===== src/rtl/fetch_pkg.sv =====
// fetch_pkg: shared types and constants for the fetch stage
package fetch_pkg;
    typedef enum logic [1:0] {PC_SEQ, PC_BRANCH, PC_JALR, PC_RSVD} pc_sel_e;
    typedef enum logic [1:0] {BOOT, RUN, FAULT} fetch_state_e;
    localparam logic [31:0] INSTR_BYTES = 32'd4;
endpackage


===== src/rtl/pc_next_gen.sv =====
// pc_next_gen: next-PC target selection and alignment check
module pc_next_gen
    import fetch_pkg::*;
(
    input  logic [31:0] pc,
    input  logic [1:0]  pc_sel,
    input  logic        branch_taken,
    input  logic [31:0] imm_ext,
    input  logic [31:0] alu_res,
    output logic [31:0] target,
    output logic        misaligned
);
    logic [31:0] seq;
    always_comb begin
        seq = pc + INSTR_BYTES;
        target = (pc_sel == PC_BRANCH) ? (branch_taken ? pc + imm_ext : seq) :
                 (pc_sel == PC_JALR)   ? (alu_res & ~32'h1) : seq;
        misaligned = |target[1:0];
    end
endmodule


===== src/rtl/pc_fetch_unit.sv =====
// pc_fetch_unit: PC register, fetch FSM, fault capture and retire counter
module pc_fetch_unit
    import fetch_pkg::*;
#(
    parameter logic [31:0] RESET_VECTOR = 32'h0000_0000,
    parameter int XLEN = 32
) (
    input  logic            clk,
    input  logic            rst,
    input  logic            stall,
    input  logic [1:0]      pc_sel,
    input  logic            branch_taken,
    input  logic [XLEN-1:0] imm_ext,
    input  logic [XLEN-1:0] alu_res,
    input  logic [XLEN-1:0] imem_rdata,
    output logic [XLEN-1:0] imem_addr,
    output logic [XLEN-1:0] pc,
    output logic [XLEN-1:0] pc_plus4,
    output logic [XLEN-1:0] inst,
    output logic [24:0]     inst_imm,
    output logic            inst_valid,
    output logic            fault,
    output logic [XLEN-1:0] fault_addr,
    output logic [XLEN-1:0] retired
);
    fetch_state_e state_q, state_d;
    logic [XLEN-1:0] pc_q, pc_d, fault_addr_q, fault_addr_d, retired_q, retired_d, target;
    logic fault_q, fault_d, misaligned, adv, trap;

    pc_next_gen u_next (
        .pc(pc_q), .pc_sel(pc_sel), .branch_taken(branch_taken), .imm_ext(imm_ext),
        .alu_res(alu_res), .target(target), .misaligned(misaligned)
    );

    always_comb begin
        adv = (state_q == RUN) && !stall;
        trap = adv && misaligned;
        state_d = (state_q == BOOT) ? RUN : trap ? FAULT : state_q;
        pc_d = (adv && !misaligned) ? target : pc_q;
        retired_d = (adv && !misaligned) ? retired_q + 1'b1 : retired_q;
        fault_d = fault_q | trap;
        fault_addr_d = trap ? target : fault_addr_q;
    end

    always_ff @(posedge clk) begin
        if (rst) begin
            state_q <= BOOT;
            pc_q <= RESET_VECTOR;
            retired_q <= '0;
            fault_q <= 1'b0;
            fault_addr_q <= '0;
        end else begin
            state_q <= state_d;
            pc_q <= pc_d;
            retired_q <= retired_d;
            fault_q <= fault_d;
            fault_addr_q <= fault_addr_d;
        end
    end

    assign pc = pc_q;
    assign imem_addr = pc_q;
    assign pc_plus4 = pc_q + INSTR_BYTES;
    assign inst = imem_rdata;
    assign inst_imm = imem_rdata[31:7];
    assign inst_valid = (state_q == RUN);
    assign fault = fault_q;
    assign fault_addr = fault_addr_q;
    assign retired = retired_q;
endmodule


===== config.mk =====
export PLATFORM = ihp-sg13g2
export DESIGN_NAME = pc_fetch_unit
export DESIGN_NICKNAME = d
export VERILOG_FILES = /design/src/rtl/fetch_pkg.sv /design/src/rtl/pc_next_gen.sv /design/src/rtl/pc_fetch_unit.sv
export SDC_FILE = /design/constraint.sdc
export NUM_CORES = 1
export LEC_CHECK = 0
export BUFFER_PORTS_ARGS = -buffer_cell sg13g2_buf_2
export CORE_MARGIN = 20
export CORE_UTILIZATION = 53
export DETAILED_ROUTE_END_ITERATION = 12
export GPL_TIMING_DRIVEN = 0
export PLACE_DENSITY = 0.81
export RECOVER_POWER = 100
export SLEW_MARGIN = 20
export SYNTH_ARGS = -nofsm -noshare
export SYNTH_HDL_FRONTEND = slang
export SYNTH_SLANG_ARGS = --single-unit

===== constraint.sdc =====
create_clock -name clk -period 3.05 [get_ports clk]
set_input_delay 0.305 -clock clk [delete_from_list [all_inputs] [get_ports clk]]
set_output_delay 0.305 -clock clk [all_outputs]
set_load 0.01 [all_outputs]

==> impl_results.md, run 1 <==
- Status: finished, violations left
- Failing checks: max-fanout violations
- DR WL/cell: between 20 and 30 um
- Net Switching: a little over 800 uW
- Synthesized flop and latch total: 99
- Comb pwr share: 16.6%
- Hold endpoint: fault_addr[30]
- Grt total ovfl: 0
- CTS root buffer: buf_8
- First-pass GRT wire length: 61900 um
- CTS Hold Bufs: 0
- Setup crit start kind: flop
- R2R setup slack: roughly 0.25 ns
- Die Span Y: 203 um
- Clk slew on worst S/H paths: around 0.030 ns
- CTS H-tree depth: 4
- Seq pwr share: between 50% and 60%
- Routability congestion estimate: 0.654
- HPWL Detailed: between 30000 and 40000 um
- TritonCTS Buffers: 17
- GR Util All Layers: roughly an eighth
- Final Slew Violations: 0
- Vias in the first global route: between 8000 and 9000
- Reg2Reg Depth: 13
- Sw frac: approximately 22%
- Max Cap Viol: 0
- Launch point of the worst path: imem_addr[2]
- Routed via count: 8793
- Port bufs: 279
- Die area: a little over 0.04 mm^2
- Worst slew pin tran: between 0.3 and 0.4 ns
- Clk_skew: 0.00544 ns
- Share of post-route cells with drive strength above 1: approximately 7.4%
- Clock power frac: between 30% and 40%
- Vias per cell: ~5.7
- Hold crit path type: input pin to flop
- Leakage power: about 0.55 uW
- Reg2reg start: imem_addr[1]
- Clk Latency, worst-skew pair: 0.30 ns
- Mapped Area: approximately 0.014 mm^2
- Final Cycle Share: 94.1%
- Final Util: between 70% and 80%
- CTS Sinks: 99
- Final WL: 42300 um
- Final ANT Viol Nets: 0
- Synthesis warning total: 1
- Metal3 WL: around 20000 um
- Ant. Diodes: 0
- Crit path DAT: 2.57 ns
- Setup Crit Path Kind: flop to primary output
- Area delta synth->final: 28.5%
- Syn Inst Count: roughly 1100
- # Taps: 0
- CP Max Fanout: 8
- Endpoint class of the critical path: primary output
- Largest net degree at the start of global routing: 17
- Total design power: about 3700 uW
- Starting Density: a little over half
- Final nets: between 1500 and 2000
- Count of cell types in the netlist: 33
- Period minus WS final: 2.87 ns
- Max Freq: between 300 and 400 MHz
- Longest Clk Path Bufs: 2
- DR iter-0 viols: ~680
- Hold Path Cell Cnt: 4
- Final Setup Violations: 0
- Hold Vio Cnt, Final: 0
- Slew HR: just under 90%
- Worst Min Path Start: rst
- TritonRoute pass-1 iters: 5
- Crit path required time: 2.74 ns
- CORE AREA: around 0.026 mm^2
- Worst VDD drop: around 4.5 mV
- CTS tree: built
- Post-Syn Area per Cell: between 10 and 15 um^2
- FP Rows: 42
- Metal2 WL: 19800 um
- Critical R2R Capture: imem_addr[30]
- Drt drc: 0
- IO Pins: between 300 and 400
- WL Metal4: between 2000 and 2500 um
- Pwr/cell area: between 200 and 250 mW/mm^2
- Chip width: around 200 um
- Antenna violations before repair: 0
- Seq/Total Area, Yosys: around a third
- Max-fanout violation count: 1
- Int Pwr: about 2800 uW
logic make-up (layout without fill, tap and decap cells):
logic type      Yosys count  in the layout  share of synthesized area [%]
simple gates            403            403                           24.1
mux                      17             17                           2.19
xor+xnor                106            106                           10.9
other cells               1             99                         0.0514
buf+inv                 220            577                           11.5
flops                    99             99                           34.4
compound gates          235            235                           16.9
how the worst max path moves through the flow:
stage | slack, ns | cells after the start | end
finish | 0.18 | 16 | pc_plus4[31]
global route | -0.01 | 16 | pc_plus4[31]
CTS | 0.01 | 15 | pc_plus4[31]
detailed placement | 0.12 | 15 | retired[31]
global placement | 0.37 | 14 | retired[31]
floorplan | 0.79 | 14 | retired[30]
final cells by class:
type	instances	area (um^2)
Clock inverter	13	70.8
Tie cell	99	719
Buffer	178	1380
Multi-Input combinational cell	761	7650
Clock buffer	17	749
Timing Repair Buffer	327	2490
Inverter	42	229
Sequential cell	99	4850
Fill cell	1435	7700
cells in the mapped netlist (all sizes together):
cell type | count | area (um^2)
dfrbpq | 99 | 4850
nand4 | 13 | 142
nor2b | 11 | 99.8
nor2 | 145 | 1050
nor3 | 22 | 207
and2 | 41 | 372
nor4 | 8 | 109
nand2b | 27 | 245
inv | 42 | 229
mux2 | 17 | 308
a21oi | 76 | 689
a21o | 19 | 241
tiehi | 1 | 7.26
nand3 | 25 | 227
and3 | 5 | 63.5
nand2 | 84 | 613
and4 | 4 | 58.1
a221oi | 28 | 406
nand3b | 2 | 25.4
a22oi | 21 | 228
buf | 178 | 1390
or2 | 7 | 63.5
o21ai | 91 | 826
or4 | 3 | 43.5
xor2 | 41 | 595
xnor2 | 65 | 943
or3 | 6 | 76.2
power groups by stage:
stage,clock network (uW),registers (uW),logic (uW)
4_1_cts,1230,1830,627
6_report,1220,1830,609
2_1_floorplan,0,1860,363
3_5_place_dp,0,1850,623
5_1_grt,1280,1840,666
3_3_place_gp,0,1850,598
cells in the final DEF (no fill, tap or decap), types with 28 or more instances in the layout:
| cell type | n |
|---|---|
| xnor2_1 | 65 |
| buf_2 | 87 |
| inv_1 | 55 |
| buf_1 | 414 |
| dfrbpq_1 | 99 |
| a221oi_1 | 28 |
| nor2_1 | 145 |
| nand2_1 | 83 |
| and2_1 | 41 |
| o21ai_1 | 91 |
| a21oi_1 | 76 |
| xor2_1 | 41 |
| tiehi | 99 |
state kept, by name, indices dropped and copies added, names as in the netlist:
signal      count
imem_addr      32
state_q         2
retired        32
fault           1
fault_addr     32
metrics by stage:
| step | worst slack [ns] | hold slack (ns) | area (um^2) | setup TNS, ns | std cells |
|---|---|---|---|---|---|
| 3_3_place_gp | 0.371 | 0.273 | 17400 | 0 | 1458 |
| 6_report | 0.179 | 0.264 | 18100 | 0 | 1536 |
| 4_1_cts | 0.0112 | 0.248 | 18500 | 0 | 1533 |
| 2_1_floorplan | 0.792 | 0.283 | 14800 | 0 | 1179 |
| 3_5_place_dp | 0.122 | 0.291 | 17700 | 0 | 1503 |
| 5_1_grt | -0.0139 | 0.268 | 18100 | -0.0139 | 1536 |
critical path, stage by stage (launching register included):
cell	delay [ns]
dfrbpq_1	0.21
buf_4	0.11
buf_1	0.16
and4_1	0.17
buf_4	0.12
and3_1	0.13
buf_2	0.12
nand4_1	0.13
buf_2	0.13
nor4_2	0.15
and4_1	0.20
buf_2	0.11
and3_1	0.13
buf_2	0.10
nand2_1	0.07
xnor2_1	0.11
buf_2	0.12
what timing repair did:
item,4_1_cts,5_1_grt
endpoints found under the setup margin,0,2
resized for setup,0,1
setup buffers,0,3
metal layers:
| layer | up-vias | GRT usage (%) | share of wire [%] |
|---|---|---|---|
| Metal1 | 4403 | - | - |
| Metal3 | 360 | 22.3 | 47 |
| Metal5 | - | 0 | 0.078 |
| Metal4 | 4 | 0.616 | 5.7 |
| Metal2 | 4026 | 31.2 | 47 |
Power figures use the tool's default switching activity.
==> run 2, diff against run 1 <==
--- a/config.mk
+++ b/config.mk
@@ -6,7 +6,7 @@
 export NUM_CORES = 1
 export LEC_CHECK = 0
 export BUFFER_PORTS_ARGS = -buffer_cell sg13g2_buf_2
-export CORE_MARGIN = 20
+export CORE_MARGIN = 25
 export CORE_UTILIZATION = 53
 export DETAILED_ROUTE_END_ITERATION = 12
 export GPL_TIMING_DRIVEN = 0
==> impl_results.md, run 2 (synthesis results as in run 1) <==
- Clk slew on worst S/H paths: 0.03 ns (about the same)
- Share of post-route cells with drive strength above 1: 7.55% (+0.19 points)
- Most frequent cells in the layout: buf_1, nor2_1, dfrbpq_1, tiehi
- DR WL/cell: 28.6 um (+4.1%)
- Reg2Reg Depth: 13 (unchanged)
- Pwr/cell area: 202 mW/mm^2 (about the same)
- Final Setup Violations: 0 (unchanged)
- CTS tree: built
- Final nets: 1628 (+0.061%)
- Hold slack: 0.263 ns (-0.000601 ns)
- HPWL Detailed: 37600 um (+5.2%)
- CTS root buffer: buf_8
- CTS H-tree depth: 4 (unchanged)
- Starting Density: 54.6% (unchanged)
- Clock power frac: 33.2% (about the same)
- Max Cap Viol: 0 (unchanged)
- Crit path required time: 2.74 ns (about the same)
- TritonRoute pass-1 iters: 5 (unchanged)
- FP Rows: 42 (unchanged)
- Grt total ovfl: 0 (unchanged)
- Clk Latency, worst-skew pair: 0.30 ns (about the same)
- Leakage power: 0.551 uW (-0.52%)
- Die Span Y: 213 um (+4.9%)
- CP Max Fanout: 8 (unchanged)
- CTS Sinks: 99 (unchanged)
- CORE AREA: 0.0258 mm^2 (unchanged)
- Sw frac: 22.2% (about the same)
- Max Freq: 343 MHz (-1.5%)
- Crit path DAT: 2.61 ns (+0.04 ns)
- Setup crit start kind: flop
- Max-fanout violation count: 1 (unchanged)
- Endpoint class of the critical path: primary output
- Drt drc: 0 (unchanged)
- Slew HR: 86.5% (about the same)
- Most frequent CP cell: buf_2
- Vias per cell: 5.65 (-1.3%)
- DR iter-0 viols: 726 (+6.5%)
- Slowest CP cell: nor4_1
- Worst slew pin tran: 0.338 ns (+0.00145 ns)
- Die area: 0.0454 mm^2 (+10%)
- Ant. Diodes: 0 (unchanged)
- Seq pwr share: 50.0% (about the same)
- Port bufs: 279 (unchanged)
- Longest Clk Path Bufs: 2 (unchanged)
- Failing checks: max-fanout violations
- Final ANT Viol Nets: 0 (unchanged)
- Setup Crit Path Kind: flop to primary output
- Hold Vio Cnt, Final: 0 (unchanged)
- Comb pwr share: 16.8% (+0.2 points)
- Most common cell after layout, fill and taps aside: buf_1
- Final WL: 44000 um (+4.2%)
- Post-DP Area: 0.0177 mm^2 (unchanged)
- Routed via count: 8684 (-1.2%)
- Hold crit path type: input pin to flop
- Antenna violations before repair: 0 (unchanged)
- Net Switching: 815 uW (about the same)
- Post-route design area: 0.0181 mm^2 (about the same)
- Vias in the first global route: 8754 (+4.2%)
- Worst VDD drop: 8.62 mV (+89%)
- IO Pins: 321 (unchanged)
- Period minus WS final: 2.92 ns (+0.0449 ns)
- CP cell instances: buf_2, buf_1, nand4_1, nor4_1, nand4_1, buf_2, nor4_2, and4_1, buf_2, and3_1, buf_2, nand2_1, xnor2_1, buf_2
- Chip width: 213 um (+4.9%)
- Clk_skew: 0.00497 ns (-0.000479 ns)
- # Taps: 0 (unchanged)
- Final Slew Violations: 0 (unchanged)
- Largest net degree at the start of global routing: 17 (unchanged)
- TritonCTS Buffers: 17 (unchanged)
- Setup TNS: 0 ns (unchanged)
- GR Util All Layers: 12.7% (-0.58 points)
- Int Pwr: 2850 uW (about the same)
- Area delta synth->final: 28.5% (about the same)
- Final Cycle Share: 95.6% (+1.5 points)
- CP peak stage delay: 0.30 ns (+0.09 ns)
- First-pass GRT wire length: 64400 um (+4.1%)
- Hold Path Cell Cnt: 4 (unchanged)
- Routability congestion estimate: 0.627 (-4.1%)
- Status: finished, violations left
-- run 2: repair_timing --
| item | 4_1_cts | 5_1_grt |
|---|---|---|
| gates resized for setup | 0 | 1 |
| setup buffers | 1 | 3 |
| hold buffers | 0 | 0 |
| setup endpoints to repair | 2 | 2 |
| pin swaps | 1 | 1 |
-- run 2: per-stage QoR --
stage / worst slack [ns] / instances / total power [uW] / util [%]
2_1_floorplan: 0.792 / 1179 / 2220 / -
3_3_place_gp: 0.332 / 1458 / 2450 / 67.2
3_5_place_dp: 0.112 / 1503 / 2480 / 68.4
4_1_cts: 0.0402 / 1534 / 3700 / 71.6
5_1_grt: -0.0290 / 1537 / 3790 / 70.2
6_report: 0.135 / 1537 / 3660 / 70.2
-- run 2: power groups by stage --
stage | registers (uW) | clock network [uW] | logic, uW
final | 1830 | 1220 | 614
after global routing | 1840 | 1280 | 675
after CTS | 1830 | 1230 | 632
after detailed placement | 1850 | 0 | 629
after global placement | 1850 | 0 | 601
after floorplan | 1860 | 0 | 363
-- run 2: worst max-delay path: cells and delay by family, from the launching register on --
family | cells | cell delay, ns
simple gates | 7 | 1.26
flops | 1 | 0.19
buf+inv | 6 | 0.72
xor+xnor | 1 | 0.13
-- run 2: worst paths after layout --
check / start / end / slack (ns)
worst max-delay path: imem_addr[12] / pc_plus4[31] / 0.13
worst min register to register: fault_addr[8] / fault_addr[8] / 0.29
worst min-delay path: rst / fault_addr[30] / 0.26
worst max register to register: imem_addr[1] / imem_addr[30] / 0.34
-- run 2: routing by layer --
layer   GRT usage (%)  vias up  wire length (um)
Metal1              -     4409                 -
Metal3           21.9      312             21300
Metal4          0.756        2              2180
Metal2           28.9     3961             20500
Metal5              0        -                32
-- run 2: area by class of cell --
type	instances	area, um^2
fillers	1469	7700
repair buffers	328	2510
plain buffers	178	1380
inverters	42	229
flip-flops and latches	99	4850
clock inverters	13	70.8
clock buffers	17	749
tie cells	99	719
multi-input cells	761	7630
==> run 3, diff against run 2 <==
--- a/config.mk
+++ b/config.mk
@@ -5,12 +5,13 @@
 export SDC_FILE = /design/constraint.sdc
 export NUM_CORES = 1
 export LEC_CHECK = 0
+export ABC_AREA = 1
 export BUFFER_PORTS_ARGS = -buffer_cell sg13g2_buf_2
 export CORE_MARGIN = 25
-export CORE_UTILIZATION = 53
+export CORE_UTILIZATION = 51
 export DETAILED_ROUTE_END_ITERATION = 12
 export GPL_TIMING_DRIVEN = 0
-export PLACE_DENSITY = 0.81
+export PLACE_DENSITY = 0.8
 export RECOVER_POWER = 100
 export SLEW_MARGIN = 20
 export SYNTH_ARGS = -nofsm -noshare
==> impl_results.md, run 3 <==
- Most common cell after layout, fill and taps aside: buf_1
- Setup Crit Path Kind: input pin to flop
- FP Rows: 41 (-2.4%)
- CTS tree: built
- Most frequent CP cell: nand2_2
- CP Max Fanout: 4 (-4)
- First-pass GRT wire length: 89000 um (+38%)
- Mapped Area: 0.0125 mm^2 (-11%)
- Slowest CP cell: and2_1
- Top post-synthesis cells by count: nand2_1, inv_1, buf_1, dfrbpq_1
- Worst slew pin tran: 0.305 ns (-0.0328 ns)
- Max Freq: 248 MHz (-28%)
- CP peak stage delay: 0.14 ns (-0.16 ns)
- Final ANT Viol Nets: 0 (unchanged)
- Seq pwr share: 48.4% (-1.6 points)
- Final Util: 85.5% (+15 points)
- Synth top area share: 38.7% (+4.3 points)
- Total design power: 3820 uW (+4.3%)
- Drt drc: 0 (unchanged)
- Vias per cell: 5.99 (+6.0%)
- TritonRoute pass-1 iters: 5 (unchanged)
- Final WL: 61500 um (+40%)
- Syn Inst Count: 1013 (-6.3%)
- Clk Latency, worst-skew pair: 0.31 ns (about the same)
- Period minus WS final: 4.03 ns (+1.11 ns)
- RSZ-0062 raised after global routing: yes
- Post-route design area: 0.0207 mm^2 (+14%)
- Share of post-route cells with drive strength above 1: 22.9% (+15 points)
- CTS Sinks: 99 (unchanged)
- Vias in the first global route: 11180 (+28%)
- Ant. Diodes: 0 (unchanged)
- CTS root buffer: buf_8
- Longest Clk Path Bufs: 2 (unchanged)
- Failing checks: max-fanout violations, negative setup slack
- Count of cell types in the netlist: 29 (-12%)
- Post-DP Area: 0.0161 mm^2 (-8.9%)
- Largest cells by area after synthesis: dfrbpq_1, nand2_1, o21ai_1
- Sw frac: 24.5% (+2.3 points)
- CTS H-tree depth: 4 (unchanged)
- Status: finished, violations left
- Pwr/cell area: 185 mW/mm^2 (-8.5%)
- Synthesized flop and latch total: 99 (unchanged)
- DR iter-0 viols: 1318 (+82%)
- Endpoint class of the critical path: flop
- TritonCTS Buffers: 17 (unchanged)
- Final setup margin: -0.976 ns (-1.11 ns)
- Clk_skew: 0.00774 ns (+0.00277 ns)
- Final Slew Violations: 0 (unchanged)
- Largest net degree at the start of global routing: 17 (unchanged)
- Cell with the most instances after synthesis: nand2_1
- Area leader, netlist: dfrbpq_1
- Slew HR: 87.8% (+1.3 points)
- Seq/Total Area, Yosys: 38.7% (+4.3 points)
- DR WL/cell: 32.8 um (+14%)
- Most frequent cells in the layout: buf_1, buf_2, nand2_1
- Comb pwr share: 17.9% (+1.1 points)
- Antenna violations before repair: 0 (unchanged)
- Routed via count: 11237 (+29%)
- IO Pins: 321 (unchanged)
- Fill cell count: 858 (-42%)
- Final nets: 1968 (+21%)
- Final Setup Violations: 78 (+78)
- Setup crit start kind: input pin
- Clk slew on worst S/H paths: 0.03 ns (about the same)
- Die Span Y: 207 um (-3.0%)
- Clock power frac: 33.6% (+0.4 points)
- Hold slack: 0.262 ns (-0.000803 ns)
- Net Switching: 938 uW (+15%)
- Starting Density: 51.8% (-2.8 points)
- Leakage power: 0.414 uW (-25%)
- HPWL Detailed: 31600 um (-16%)
- Chip width: 207 um (-3.0%)
- Area delta synth->final: 65.0%
- Worst VDD drop: 5.60 mV (-35%)
- Routability congestion estimate: 0.644 (+2.8%)
- Post-Syn Area per Cell: 12.4 um^2 (-5.3%)
- Synth Flop Type: dfrbpq_1
- Hold Vio Cnt, Final: 0 (unchanged)
- # Taps: 0 (unchanged)
- Hold crit path type: input pin to flop
- CORE AREA: 0.0242 mm^2 (-6.4%)
- Synthesis warning total: 1 (unchanged)
- Grt total ovfl: 0 (unchanged)
- Crit path DAT: 4.20 ns (+1.59 ns)
- Final Cycle Share: 132% (+36 points)
- Crit path required time: 3.23 ns (+0.49 ns)
- Die area: 0.0427 mm^2 (-5.9%)
- Max-fanout violation count: 1 (unchanged)
- GR Util All Layers: 19.2% (+6.5 points)
- Int Pwr: 2880 uW (+1.2%)
- Port bufs: 286 (+2.5%)
- Setup TNS: -43.71 ns (-43.71 ns)
- Max Cap Viol: 0 (unchanged)
[run 3: critical path: cells and delay by family]
kind / cells / cell delay, ns
compound gates: 4 / 0.41
buf+inv: 9 / 0.44
simple gates: 36 / 3.03
[run 3: final cells by class]
class	count	area, um^2	area share [%]
flip-flops and latches	99	4860	23.5
inverters	138	889	4.30
tie cells	99	719	3.48
repair buffers	737	6130	29.6
plain buffers	119	1050	5.07
clock buffers	17	749	3.62
clock inverters	13	70.8	0.342
multi-input cells	655	6210	30.1
[run 3: what timing repair did]
item	4_1_cts	5_1_grt
setup buffers	635	155
endpoints found under the setup margin	34	102
hold buffers	0	0
pin swaps	50	58
resized for setup	81	118
[run 3: worst paths after layout]
path                   from             end  slack (ns)  depth (start not counted)
min             alu_res[10]   imem_addr[10]        0.26                          3
min reg2reg  fault_addr[15]  fault_addr[15]        0.28                          2
max               pc_sel[0]     retired[31]       -0.98                         49
max reg2reg    imem_addr[1]     retired[31]       -0.97                         44
[run 3: power by group through the flow]
stage,Clock [uW],Sequential [uW],Combinational (uW)
final,1290,1850,686
after floorplan,0,1870,319
after global routing,1330,1850,735
after detailed placement,0,1870,555
after global placement,0,1860,535
after CTS,1230,1850,609
[run 3: through the flow]
stage,setup slack (ns),cells
finish,-0.976,1877
global route,-1.09,1877
CTS,-0.330,2048
detailed placement,-1.47,1424
global placement,-0.891,1397
floorplan,-0.365,1111
[run 3: cells by family (layout without fill, tap and decap cells)]
logic type             Yosys count  count (layout)  synth area share [%]
XOR/XNOR                        34              34                  3.94
AO/OA/AOI/OAI                  177             177                  13.3
other                            1              99                0.0579
buffers and inverters          258            1024                  14.5
flip-flops                      99              99                  38.7
AND/OR/NAND/NOR                444             444                  29.5
[run 3: layer usage]
layer	track usage, %	up-vias	wire, um
Metal5	0	-	276
Metal4	9.36	43	12800
Metal3	23.6	1289	22000
Metal2	47.8	5089	26500
Metal1	-	4816	-
